**src/rtl/btb_update_ctrl.sv**
```systemverilog
// BTB write sequencer: buffers EX taken-branch updates and drains them onto the BTB write port.
// Also runs the fence invalidate sweep. Optional duplicate filter: define BTB_UPD_FILTER_EN.
module btb_update_ctrl #(
  parameter  int DEPTH   = 4,
  parameter  int ENTRIES = 4,
  localparam int IDX_W   = $clog2(ENTRIES)
) (
  input  logic             clk,
  input  logic             rst,
  input  logic             req_valid,
  input  logic [31:0]      req_pc,
  input  logic [31:0]      req_target,
  output logic             req_ready,
  input  logic             fence_req,
  output logic             fence_done,
  output logic             btb_upd_en,
  output logic [31:0]      btb_upd_pc,
  output logic [31:0]      btb_upd_target,
  output logic             btb_inv_en,
  output logic [IDX_W-1:0] btb_inv_idx,
  output logic             busy
`ifdef BTB_UPD_FILTER_EN
  ,
  output logic [7:0]       filt_drops
`endif
);

  localparam int AW    = $clog2(DEPTH);
  localparam int PTR_W = AW + 1;

  typedef enum logic [1:0] {IDLE, SWEEP, DONE} state_t;

  state_t           state;
  logic [PTR_W-1:0] wr_ptr;
  logic [PTR_W-1:0] rd_ptr;
  logic [63:0]      mem [DEPTH];

  logic full;
  logic empty;
  logic do_fence;
  logic accept;
  logic dup;
  logic enq;
  logic push_fifo;
  logic pop_fifo;

  assign full  = (wr_ptr[AW] != rd_ptr[AW]) && (wr_ptr[AW-1:0] == rd_ptr[AW-1:0]);
  assign empty = (wr_ptr == rd_ptr);

  assign do_fence  = (state == IDLE) && fence_req;
  assign req_ready = !rst && (state == IDLE) && !full && !fence_req;
  assign accept    = req_valid && req_ready;
  assign enq       = accept && !dup;
  // An empty FIFO is bypassed so a fresh request reaches the BTB the very next cycle.
  assign push_fifo = enq && !empty;
  assign pop_fifo  = (state == IDLE) && !fence_req && !empty;

  assign busy = !empty || (state != IDLE);

  // NOTE: the payload array has no reset; occupancy is defined by the pointers alone.
  always_ff @(posedge clk) begin
    if (push_fifo) mem[wr_ptr[AW-1:0]] <= {req_pc, req_target};
  end

  // NOTE: sequential state always uses non-blocking assignments so every flop samples pre-edge values.
  always_ff @(posedge clk or posedge rst) begin
    if (rst) begin
      wr_ptr <= '0;
      rd_ptr <= '0;
    end else if (do_fence) begin
      wr_ptr <= '0;
      rd_ptr <= '0;
    end else begin
      if (push_fifo) wr_ptr <= wr_ptr + PTR_W'(1);
      if (pop_fifo)  rd_ptr <= rd_ptr + PTR_W'(1);
    end
  end

  always_ff @(posedge clk or posedge rst) begin
    if (rst) begin
      state          <= IDLE;
      btb_upd_en     <= 1'b0;
      btb_upd_pc     <= '0;
      btb_upd_target <= '0;
      btb_inv_en     <= 1'b0;
      btb_inv_idx    <= '0;
      fence_done     <= 1'b0;
    end else begin
      case (state)
        IDLE: begin
          if (fence_req) begin
            state       <= SWEEP;
            btb_upd_en  <= 1'b0;
            btb_inv_en  <= 1'b1;
            btb_inv_idx <= '0;
          end else if (!empty) begin
            btb_upd_en                   <= 1'b1;
            {btb_upd_pc, btb_upd_target} <= mem[rd_ptr[AW-1:0]];
          end else if (enq) begin
            btb_upd_en     <= 1'b1;
            btb_upd_pc     <= req_pc;
            btb_upd_target <= req_target;
          end else begin
            btb_upd_en <= 1'b0;
          end
        end
        SWEEP: begin
          if (btb_inv_idx == IDX_W'(ENTRIES - 1)) begin
            state       <= DONE;
            btb_inv_en  <= 1'b0;
            btb_inv_idx <= '0;
            fence_done  <= 1'b1;
          end else begin
            btb_inv_idx <= btb_inv_idx + IDX_W'(1);
          end
        end
        DONE: begin
          state      <= IDLE;
          fence_done <= 1'b0;
        end
        default: state <= IDLE;
      endcase
    end
  end

`ifdef BTB_UPD_FILTER_EN
  logic        last_vld;
  logic [31:0] last_pc;
  logic [31:0] last_target;

  assign dup = last_vld && (req_pc == last_pc) && (req_target == last_target);

  // The last-enqueued record is forgotten on fence, since the BTB is about to be wiped.
  always_ff @(posedge clk or posedge rst) begin
    if (rst) begin
      last_vld    <= 1'b0;
      last_pc     <= '0;
      last_target <= '0;
      filt_drops  <= '0;
    end else begin
      if (do_fence) begin
        last_vld <= 1'b0;
      end else if (enq) begin
        last_vld    <= 1'b1;
        last_pc     <= req_pc;
        last_target <= req_target;
      end
      if (accept && dup && filt_drops != 8'hFF) filt_drops <= filt_drops + 8'd1;
    end
  end
`else
  assign dup = 1'b0;
`endif

endmodule

```
**config.mk**
```make
export PLATFORM = ihp-sg13g2
export DESIGN_NAME = btb_update_ctrl
export DESIGN_NICKNAME = d
export VERILOG_FILES = /design/src/rtl/btb_update_ctrl.sv
export SDC_FILE = /design/constraint.sdc
export NUM_CORES = 1
export LEC_CHECK = 0
export ABC_AREA = 1
export BUFFER_PORTS_ARGS = -buffer_cell sg13g2_buf_1
export CAP_MARGIN = 0
export CORE_MARGIN = 20
export CORE_UTILIZATION = 40
export DETAILED_ROUTE_END_ITERATION = 12
export GPL_TIMING_DRIVEN = 0
export HOLD_SLACK_MARGIN = 0.05
export PLACE_DENSITY_LB_ADDON = 0.05
export SLEW_MARGIN = 30
export SYNTH_ARGS = -nofsm -noshare
export SYNTH_HDL_FRONTEND = slang
export SYNTH_SLANG_ARGS = --single-unit
```
**constraint.sdc**
```tcl
create_clock -name clk -period 5.41 [get_ports clk]
set_input_delay 0.8115 -clock clk [delete_from_list [all_inputs] [get_ports clk]]
set_output_delay 0.8115 -clock clk [all_outputs]
set_load 0.1 [all_outputs]
```
==> results of run 1 <==
## critical path, stage by stage
cell	delay, ps
buf_1	80
inv_1	40
buf_1	220
buf_1	370
buf_1	230
buf_1	230
nand4_1	150
buf_2	140
nor2_2	90
buf_8	100
buf_1	340
buf_4	230
buf_1	280
a21oi_1	130
## layout by cell type, fill, tap and decap left out, drive strengths merged
cell type / count
and2: 2
xnor2: 3
inv: 176
nor2: 175
o21ai: 132
tiehi: 256
nand2b: 66
xor2: 2
a21o: 2
nand2: 587
buf: 465
nor2b: 33
nand3: 134
nor3: 4
a21oi: 200
dfrbpq: 333
nand4: 1
## cell families after synthesis
logic type	after synthesis	share of synthesized area [%]
flops	333	54.3
simple gates	1002	25.8
buf+inv	305	9.54
other cells	1	0.0242
xor+xnor	5	0.242
compound gates	334	10.1
## path summary, 6_finish.rpt
kind,start,endpoint
hold / removal,btb_upd_target[3]$_DFFE_PP0P_,btb_upd_target[3]$_DFFE_PP0P_
hold reg to reg,btb_upd_target[3]$_DFFE_PP0P_,btb_upd_target[3]$_DFFE_PP0P_
max in group asynchronous,rst,btb_upd_target[21]$_DFFE_PP0P_
setup reg to reg,rd_ptr[0]$_DFFE_PP0P_,btb_upd_pc[17]$_DFFE_PP0P_
min in group asynchronous,rst,btb_upd_target[16]$_DFFE_PP0P_
setup / recovery,rst,mem[3][18]$_DFFE_PP_
## cell usage after synthesis, drive strengths merged
library cell / n
buf: 129
o21ai: 132
nand4: 1
nor3: 4
nor2b: 33
nand2b: 66
and2: 2
nand2: 587
a21o: 2
nand3: 134
tiehi: 1
a21oi: 200
nor2: 175
xnor2: 3
inv: 176
xor2: 2
dfrbpq: 333
## per-layer routing
layer   vias to the layer above  global-route usage (%)  share of wire [%]
Metal3                      182                    16.6                 46
Metal1                     7429                       -                  -
Metal4                        0                       0                1.3
Metal5                        -                       0                  0
Metal2                     6404                    23.9                 53
## state kept, by name, indices dropped and copies added, names as in the netlist
signal,flops
btb_upd_target,32
wr_ptr,3
btb_inv_en,1
rd_ptr,3
fence_done,1
mem,256
btb_upd_en,1
btb_upd_pc,32
state,2
btb_inv_idx,2
## through the flow
step	cells	utilization, %	setup slack, ps	instance area [µm²]	hold WS, ps
after floorplan	2235	-	2550	31900	277
after global placement	2373	44.8	1650	32900	273
after detailed placement	2513	46.2	1780	33900	277
after CTS	2571	49.5	2150	36300	285
after global routing	2571	49.5	1960	36300	296
final	2571	49.5	2180	36300	280
## where the power goes
group | switching, mW | total (mW) | internal (mW)
clock network | 0.765 | 2.18 | 1.42
registers | 0.227 | 4.74 | 4.52
logic | 2.67 | 3.85 | 1.17
total | 3.66 | 10.8 | 7.11
## layout make-up
cell class	count	area share (%)
Timing Repair Buffer	278	5.56
Tie cell	256	5.12
Clock buffer	58	6.65
Buffer	129	5.25
Sequential cell	333	44.9
Multi-Input combinational cell	1341	29.9
Inverter	176	2.64
==> summary.md, run 1 <==
| Metric | Value |
|---|---|
| Status | `finished clean` |
| WL/cell | `29.2 µm` |
| Final total power | `10.8 mW` |
| Period utilization | `59.8%` |
| Nets@finish | `2634` |
| Worst-case reg-to-reg path depth | `12` |
| Antenna cells | `0` |
| Vias per cell | `5.45` |
| 1st-pass router iterations | `4` |
| Num rows | `71` |
| H-tree levels | `3` |
| Fmax | `0.309 GHz` |
| Register area share after synthesis | `54.3%` |
| Dpl hpwl | `58300 µm` |
| Initial antenna violation count | `1` |
| Syn_area_per_cell | `15.2 µm²` |
| Worst IR Drop VDD | `15.0 mV` |
| CP endpoint kind | `flip-flop` |
| Synth cell types | `23` |
| Final Slew Violations | `0` |
| Critical path start-end classification | `in -> reg` |
| Post-synth top area share | `54.3%` |
| # resized after CTS | `0` |
| Largest net degree at the start of global routing | `9` |
| Post-Syn Instances | `1980` |
| R2R setup slack | `3290 ps` |
| DR WL Metal4 | `1010 µm` |
| DRT iter0 DRCs | `577` |
| Clock sinks | `333` |
| Max-fanout violation count | `0` |
| Crit path launch type | `input port` |
| Postcts setup bufs | `0` |
| Skew-Pair Late Insertion Delay | `340 ps` |
| Area Growth Syn to Fin | `20.9%` |
| Initial Utilization | `40.9%` |
| Final ANT Viol Nets | `0` |
| Leak | `2500 nW` |
| Routed wire length | `75100 µm` |
| RSZ-0062 raised after global routing | `no` |
| Measured slew at the worst slew-check pin | `605 ps` |
| Gr usage total | `9.95%` |
| Skew final | `10.8 ps` |
| CTS hold repair buffers | `0` |
| DR vias | `14000` |
| Final Hold Fails | `0` |
| Io pins | `139` |
| Final GP Congestion | `0.500` |
| WP data required | `5610 ps` |
| Die H | `314 µm` |
| Tmin final | `3230 ps` |
| TritonCTS clock tree | `done` |
| Area of the multi-input gates | `0.0108 mm²` |
| Port bufs | `138` |
| Die area | `0.0986 mm²` |
| Hold Crit Class | `reg -> reg` |
| Worst-case clock buffer depth | `3` |
| Wire length on Metal3 | `34400 µm` |
| Power Density | `297 mW/mm²` |
| DRC | `0` |
| WHS Path Cells | `2` |
| Yosys warns | `1` |
| Fillers | `4414` |
| Clock root buffer | `buf_8` |
| Relative slew slack | `75.9%` |
| Setup TNS after final layout | `0 ps` |
| Max-cap violations | `0` |
| Storage cell area | `0.0163 mm²` |
| Worst-path fanout max | `8` |
| WP data arrival | `3440 ps` |
| Post-synthesis register bit count | `333` |
| Cts bufs inserted | `51` |
| Num tapcells | `0` |
| Share of post-route cells with drive strength above 1 | `6.30%` |
| Ranking of synthesized cells by area | `dfrbpq_1 (54%), nand2_1 (14%), a21oi_1 (6.0%), nor2_1 (4.1%), nand3_1 (4.0%)` |
| Leading area contributor after synthesis | `dfrbpq_1` |
| Final setup viols | `0` |
| GRT overflow | `0` |
| Clock transition at path regs | `30 ps` |
| Synthesized area | `0.0300 mm²` |
| Die width | `314 µm` |
| Vias in the first global route | `14700` |
| Core box area | `0.0734 mm²` |
| WL Metal2 | `39700 µm` |
| First-pass GRT wire length | `111000 µm` |
Power figures use the tool's default switching activity.
==> inputs of run 2 (changes only) <==
--- a/config.mk
+++ b/config.mk
@@ -5,7 +5,7 @@
 export SDC_FILE = /design/constraint.sdc
 export NUM_CORES = 1
 export LEC_CHECK = 0
-export ABC_AREA = 1
+export ABC_AREA = 0
 export BUFFER_PORTS_ARGS = -buffer_cell sg13g2_buf_1
 export CAP_MARGIN = 0
 export CORE_MARGIN = 20
==> constraint.sdc (replaced) <==
create_clock -name clk -period 3.2 [get_ports clk]
set_input_delay 0.48 -clock clk [delete_from_list [all_inputs] [get_ports clk]]
set_output_delay 0.48 -clock clk [all_outputs]
set_load 0.1 [all_outputs]
==> summary.md, run 2 <==
| Metric | Value |
|---|---|
| Initial Utilization | `40.9% (about the same)` |
| Routed wire length | `65500 µm (-13%)` |
| Sw Ratio | `28.6% (-5.4 points)` |
| Most frequent cells in the layout | `dfrbpq_1 (333), buf_1 (309), mux2_1 (258)` |
| Io pins | `139 (unchanged)` |
| CP endpoint kind | `output pin` |
| Syn_area_per_cell | `24.6 µm² (+62%)` |
| Worst-case clock buffer depth | `3 (unchanged)` |
| Crit path launch type | `flip-flop` |
| Share of post-route cells with drive strength above 1 | `6.43% (+0.12 points)` |
| TritonCTS clock tree | `done` |
| DRT iter0 DRCs | `364 (-37%)` |
| Final ANT Viol Nets | `0 (unchanged)` |
| Pint | `11.0 mW (+55%)` |
| Worst-path fanout max | `8 (unchanged)` |
| Clock root buffer | `buf_8` |
| Max reg flops | `256 (unchanged)` |
| Post-Syn Instances | `1151 (-42%)` |
| Port bufs | `137 (-0.72%)` |
| Tmin final | `2400 ps` |
| Post-synthesis register bit count | `333 (unchanged)` |
| Skew final | `10.0 ps (-0.716 ps)` |
| Final Hold Fails | `0 (unchanged)` |
| Synth cell types | `28 (+22%)` |
| GRT overflow | `0 (unchanged)` |
| Final GP Congestion | `0.496 (-0.92%)` |
| P_sw | `4.41 mW (+20%)` |
| Synthesized area | `0.0284 mm² (-5.5%)` |
| Vias per cell | `6.29 (+15%)` |
| Reg2Reg Launch Point | `rd_ptr[1]$_DFFE_PP0P_` |
| Status | `finished clean` |
| Hold Startpoint | `fence_done$_DFFE_PP0P_` |
| CTS hold repair buffers | `0 (unchanged)` |
| Area Growth Syn to Fin | `21.4%` |
| Fillers | `3781 (-14%)` |
| Placement Cell Area | `0.0320 mm² (-5.6%)` |
| Flop pwr share | `46.6% (+2.6 points)` |
| Setup ws final | `799 ps (-1380 ps)` |
| Skew-Pair Late Insertion Delay | `340 ps (about the same)` |
| Antenna cells | `0 (unchanged)` |
| Measured slew at the worst slew-check pin | `544 ps (-61.1 ps)` |
| DR vias | `10800 (-23%)` |
| Num rows | `69 (-2.8%)` |
| RSZ-0062 raised after global routing | `no` |
| Fmax | `0.417 GHz` |
| Finished Layout Cells | `1712 (-33%)` |
| Largest net degree at the start of global routing | `9 (unchanged)` |
| Postcts setup bufs | `0 (unchanged)` |
| H-tree levels | `3 (unchanged)` |
| WP data required | `2720 ps (-2890 ps)` |
| # resized after CTS | `0 (unchanged)` |
| Period utilization | `75.0%` |
| Max-fanout violation count | `0 (unchanged)` |
| Inst Count DP | `1654 (-34%)` |
| Storage cell area | `0.0163 mm² (unchanged)` |
| Post-synth top area share | `57.5% (+3.2 points)` |
| Register area share after synthesis | `57.5% (+3.2 points)` |
| Cts bufs inserted | `51 (unchanged)` |
| Power Density | `448 mW/mm² (+51%)` |
| Ranking of synthesized cells by area | `dfrbpq_1 (58%), mux2_1 (17%), mux4_1 (8.6%), nand4_1 (5.0%), nand3_1 (4.3%)` |
| Num tapcells | `0 (unchanged)` |
| Dpl hpwl | `49200 µm (-16%)` |
| First-pass GRT wire length | `95900 µm (-13%)` |
| Leading area contributor after synthesis | `dfrbpq_1` |
| Worst IR Drop VDD | `12.3 mV (-18%)` |
| Gr usage total | `9.12% (-0.83 points)` |
| Clock share of power | `23.9% (+3.6 points)` |
| Final setup viols | `0 (unchanged)` |
| Comb pwr share | `29.5% (-6.2 points)` |
| Area of the multi-input gates | `0.0107 mm² (-1.0%)` |
| Post-Place Worst Slack | `650 ps (-1130 ps)` |
| Critical path start-end classification | `reg -> out` |
| Vias in the first global route | `11800 (-20%)` |
| Relative slew slack | `78.3% (+2.4 points)` |
| Critical path launch point | `rd_ptr[1]$_DFFE_PP0P_` |
| DRC | `0 (unchanged)` |
| Clock sinks | `333 (unchanged)` |
| Top_reg_cell synth | `dfrbpq_1` |
| Max-cap violations | `0 (unchanged)` |
| Most frequent cell after synthesis | `dfrbpq_1` |
| 1st-pass router iterations | `4 (unchanged)` |
| Leak | `2400 nW (-4.0%)` |
| Initial antenna violation count | `0 (-1)` |
| Design Area, Final | `0.0344 mm² (-5.2%)` |
| Die width | `306 µm (-2.5%)` |
| Core box area | `0.0694 mm² (-5.5%)` |
| WP data arrival | `1920 ps (-1520 ps)` |
| Yosys warns | `1 (unchanged)` |
| WL/cell | `38.2 µm (+31%)` |
| Final Slew Violations | `0 (unchanged)` |
| Die H | `306 µm (-2.5%)` |
| Hold Crit Class | `reg -> reg` |
| Nets@finish | `1775 (-33%)` |
| Die area | `0.0938 mm² (-4.8%)` |
| Commonest non-fill, non-tap cell in the layout | `dfrbpq_1` |
| Clock transition at path regs | `30 ps (about the same)` |
| Commonest cells post-synth | `dfrbpq_1 (333), mux2_1 (258), nand3_1 (133)` |
| Setup TNS after final layout | `0 ps (unchanged)` |
run 2: cell types whose count changed in the layout (fill, tap and decap cells not counted), sizes merged, moves of 130 or more:
cell	change
nor2	-168
mux2	+258
nand2	-516
nand4	+130
inv	-168
a21oi	-198
run 2: worst paths after layout:
path | slack (ps) | cells after the start | end
worst max register to register | 1020 | 9 | mem[3][31]$_DFFE_PP_
worst min register to register | 300 | 2 | fence_done$_DFFE_PP0P_
worst min-delay path | 300 | 2 | fence_done$_DFFE_PP0P_
max in group asynchronous | 1700 | 5 | btb_upd_pc[30]$_DFFE_PP0P_
worst max-delay path | 800 | 8 | busy
min in group asynchronous | 710 | 3 | btb_upd_target[6]$_DFFE_PP0P_
run 2: cell families after synthesis:
group | share of synthesized area [%]
buffers and inverters | 4.63
other | 0.0256
DFF | 57.5
AOI/OAI and AO/OA | 0.512
and+or+nand+nor | 12.1
muxes | 25.1
xor gates and xnor gates | 0.153
run 2: final cells by class:
class | count | share of cell area, %
flip-flops and latches | 333 | 47.4
plain buffers | 109 | 3.69
repair buffers | 248 | 5.23
tie cells | 256 | 5.40
inverters | 8 | 0.126
clock buffers | 58 | 7.01
multi-input cells | 700 | 31.2
run 2: worst max-delay path, cell delays in order (launching register included):
cell	delay (ps)
dfrbpq_1	170
buf_2	140
xnor2_1	170
and2_1	120
buf_2	110
buf_1	150
buf_1	220
nand3_1	170
buf_1	340
run 2: power by group through the flow:
stage          clock (mW)  combinational [mW]  sequential, mW
6_report             3.68                4.55            7.19
5_1_grt              3.87                4.88            7.26
3_5_place_dp            0                4.57            7.24
4_1_cts              3.72                4.59            7.20
3_3_place_gp            0                4.32            7.24
2_1_floorplan           0                2.47            7.99
run 2: metrics by stage:
step / hold WS [ps] / utilization [%] / power (mW)
2_1_floorplan: 293 / - / 10.5
3_3_place_gp: 291 / 45.0 / 11.6
3_5_place_dp: 296 / 46.2 / 11.8
4_1_cts: 303 / 49.6 / 15.5
5_1_grt: 321 / 49.6 / 16.0
6_report: 296 / 49.6 / 15.4
run 2: routing by layer:
layer	routed length (µm)	global-route usage (%)
Metal5	17	0
Metal4	803	0
Metal3	30800	15.5
Metal2	33900	21.5
==> inputs of run 3 (changes only) <==
--- a/config.mk
+++ b/config.mk
@@ -5,7 +5,7 @@
 export SDC_FILE = /design/constraint.sdc
 export NUM_CORES = 1
 export LEC_CHECK = 0
-export ABC_AREA = 0
+export ABC_AREA = 1
 export BUFFER_PORTS_ARGS = -buffer_cell sg13g2_buf_1
 export CAP_MARGIN = 0
 export CORE_MARGIN = 20
==> constraint.sdc (replaced) <==
create_clock -name clk -period 2 [get_ports clk]
set_input_delay 0.3 -clock clk [delete_from_list [all_inputs] [get_ports clk]]
set_output_delay 0.3 -clock clk [all_outputs]
set_load 0.1 [all_outputs]
==> summary.md, run 3 (synthesis gave the netlist of run 1 again) <==
| Metric | Value |
|---|---|
| Crit path launch type | `input port` |
| Power Density | `800 mW/mm² (+79%)` |
| Initial Utilization | `40.9% (about the same)` |
| Max-fanout violation count | `0 (unchanged)` |
| Final Slew Violations | `0 (unchanged)` |
| Vias in the first global route | `15100 (+28%)` |
| First-pass GRT wire length | `112000 µm (+17%)` |
| Critical path start-end classification | `in -> reg` |
| Share of post-route cells with drive strength above 1 | `8.67% (+2.2 points)` |
| TritonCTS clock tree | `done` |
| Vias per cell | `5.49 (-13%)` |
| DR vias | `14100 (+31%)` |
| Leak | `2500 nW (+3.9%)` |
| Worst IR Drop VDD | `23.9 mV (+94%)` |
| Num tapcells | `0 (unchanged)` |
| DRC | `0 (unchanged)` |
| Worst path max stage delay | `160 ps (-180 ps)` |
| DRT iter0 DRCs | `588 (+62%)` |
| Clock transition at path regs | `30 ps (about the same)` |
| Final hold slack | `191 ps (-106 ps)` |
| Largest net degree at the start of global routing | `9 (unchanged)` |
| Final GP Congestion | `0.496 (+0.12%)` |
| H-tree levels | `3 (unchanged)` |
| Gr usage total | `10.0% (+0.89 points)` |
| Num rows | `71 (+2.9%)` |
| Final ANT Viol Nets | `0 (unchanged)` |
| Die width | `314 µm (+2.5%)` |
| CTS hold repair buffers | `0 (unchanged)` |
| Final Hold Fails | `0 (unchanged)` |
| RSZ-0062 raised after global routing | `no` |
| Clock root buffer | `buf_8` |
| Most frequent cells in the layout | `nand2_1 (585), dfrbpq_1 (333), tiehi (256)` |
| GRT overflow | `0 (unchanged)` |
| Measured slew at the worst slew-check pin | `450 ps (-93.8 ps)` |
| Area Growth Syn to Fin | `21.7%` |
| Die area | `0.0986 mm² (+5.1%)` |
| CP endpoint kind | `flip-flop` |
| Hold Crit Class | `in -> reg` |
| Fmax | `0.529 GHz` |
| Port bufs | `138 (+0.73%)` |
| 1st-pass router iterations | `4 (unchanged)` |
| Cts bufs inserted | `51 (unchanged)` |
| Status | `finished clean` |
| Crit-path slowest cell | `buf_2` |
| Relative slew slack | `82.1% (+3.7 points)` |
| Worst-case clock buffer depth | `3 (unchanged)` |
| WP data arrival | `2100 ps (+180 ps)` |
| WL/cell | `29.3 µm (-23%)` |
| Io pins | `139 (unchanged)` |
| WP data required | `2210 ps (-510 ps)` |
| Skew final | `9.68 ps (-0.357 ps)` |
| Worst-path fanout max | `8 (unchanged)` |
| Final total power | `29.2 mW (+90%)` |
| Skew-Pair Late Insertion Delay | `340 ps (about the same)` |
| Antenna cells | `0 (unchanged)` |
| Fillers | `4386 (+16%)` |
| Max reg flops | `256 (unchanged)` |
| Initial antenna violation count | `0 (unchanged)` |
| Period utilization | `94.6%` |
| Clock sinks | `333 (unchanged)` |
| Tmin final | `1890 ps` |
| Dpl hpwl | `58500 µm (+19%)` |
| Setup TNS after final layout | `0 ps (unchanged)` |
| CP cell instances | `buf_1 > inv_4 > buf_2 > buf_4 > buf_4 > buf_4 > nand4_1 > buf_2 > nor2_2 > buf_4 > buf_2 > buf_8 > buf_2 > a21oi_1` |
| Max-cap violations | `0 (unchanged)` |
| Final setup viols | `0 (unchanged)` |
| Core box area | `0.0734 mm² (+5.9%)` |
| Post-route core utilization | `49.8% (+0.12 points)` |
| Nets@finish | `2636 (+49%)` |
| Die H | `314 µm (+2.5%)` |
| Commonest non-fill, non-tap cell in the layout | `nand2_1` |
| Routed wire length | `75400 µm (+15%)` |
==> run 3: changes by cell type in the layout (fill, tap and decap cells not counted), moves of 122 or more <==
| cell | delta |
|---|---|
| nand4_1 | -130 |
| nand2_1 | +515 |
| a21oi_1 | +198 |
| inv_1 | +166 |
| mux2_1 | -258 |
| nor2_1 | +161 |
| o21ai_1 | +122 |
==> run 3: worst max-delay path: cells and delay by family <==
kind,cells,cell delay (ps)
buf+inv,11,1480
simple gates,2,200
compound gates,1,100
==> run 3: layer usage <==
metal   global-route usage [%]  vias up  wire length, µm
Metal5                       0        -                0
Metal3                    16.7      202            34600
Metal2                    24.0     6503            39600
Metal4                       0        0             1170
Metal1                       -     7427                -
==> run 3: path summary, 6_finish.rpt <==
| kind | slack (ps) | from | endpoint | depth (start not counted) |
|---|---|---|---|---|
| max | 110 | rst | mem[2][40]$_DFFE_PP_ | 14 |
| min | 190 | req_target[30] | mem[0][30]$_DFFE_PP_ | 3 |
| max reg2reg | 180 | rd_ptr[0]$_DFFE_PP0P_ | btb_upd_target[24]$_DFFE_PP0P_ | 13 |
| min reg2reg | 280 | btb_upd_pc[30]$_DFFE_PP0P_ | btb_upd_pc[30]$_DFFE_PP0P_ | 2 |
| max in group asynchronous | 690 | rst | btb_upd_pc[5]$_DFFE_PP0P_ | 5 |
| min in group asynchronous | 300 | rst | btb_upd_pc[17]$_DFFE_PP0P_ | 2 |
==> run 3: stage by stage <==
step,instance area [µm²],setup slack [ps],instances
2_1_floorplan,31900,289,2235
3_3_place_gp,32900,-316,2373
3_5_place_dp,33900,-1390,2513
4_1_cts,36400,1.19,2570
5_1_grt,36500,12.8,2573
6_report,36500,108,2573
==> run 3: power breakdown <==
| part | switching (mW) | total, mW | internal, mW |
|---|---|---|---|
| sequential | 0.620 | 12.8 | 12.2 |
| clock | 2.08 | 5.92 | 3.83 |
| combinational | 7.22 | 10.5 | 3.26 |
| total | 9.92 | 29.2 | 19.3 |
==> run 3: repair_timing <==
item,in CTS,in global routing
resized for setup,58,19
pin swaps,0,3
setup endpoints to repair,307,217
setup buffers,0,3
==> run 3: cell type report <==
class / count / area [µm²] / area share [%]
multi-input cells: 1341 / 10900 / 29.7
repair buffers: 280 / 2240 / 6.12
plain buffers: 129 / 1910 / 5.21
inverters: 176 / 965 / 2.64
flip-flops and latches: 333 / 16300 / 44.6
tie cells: 256 / 1860 / 5.08
clock buffers: 58 / 2410 / 6.60
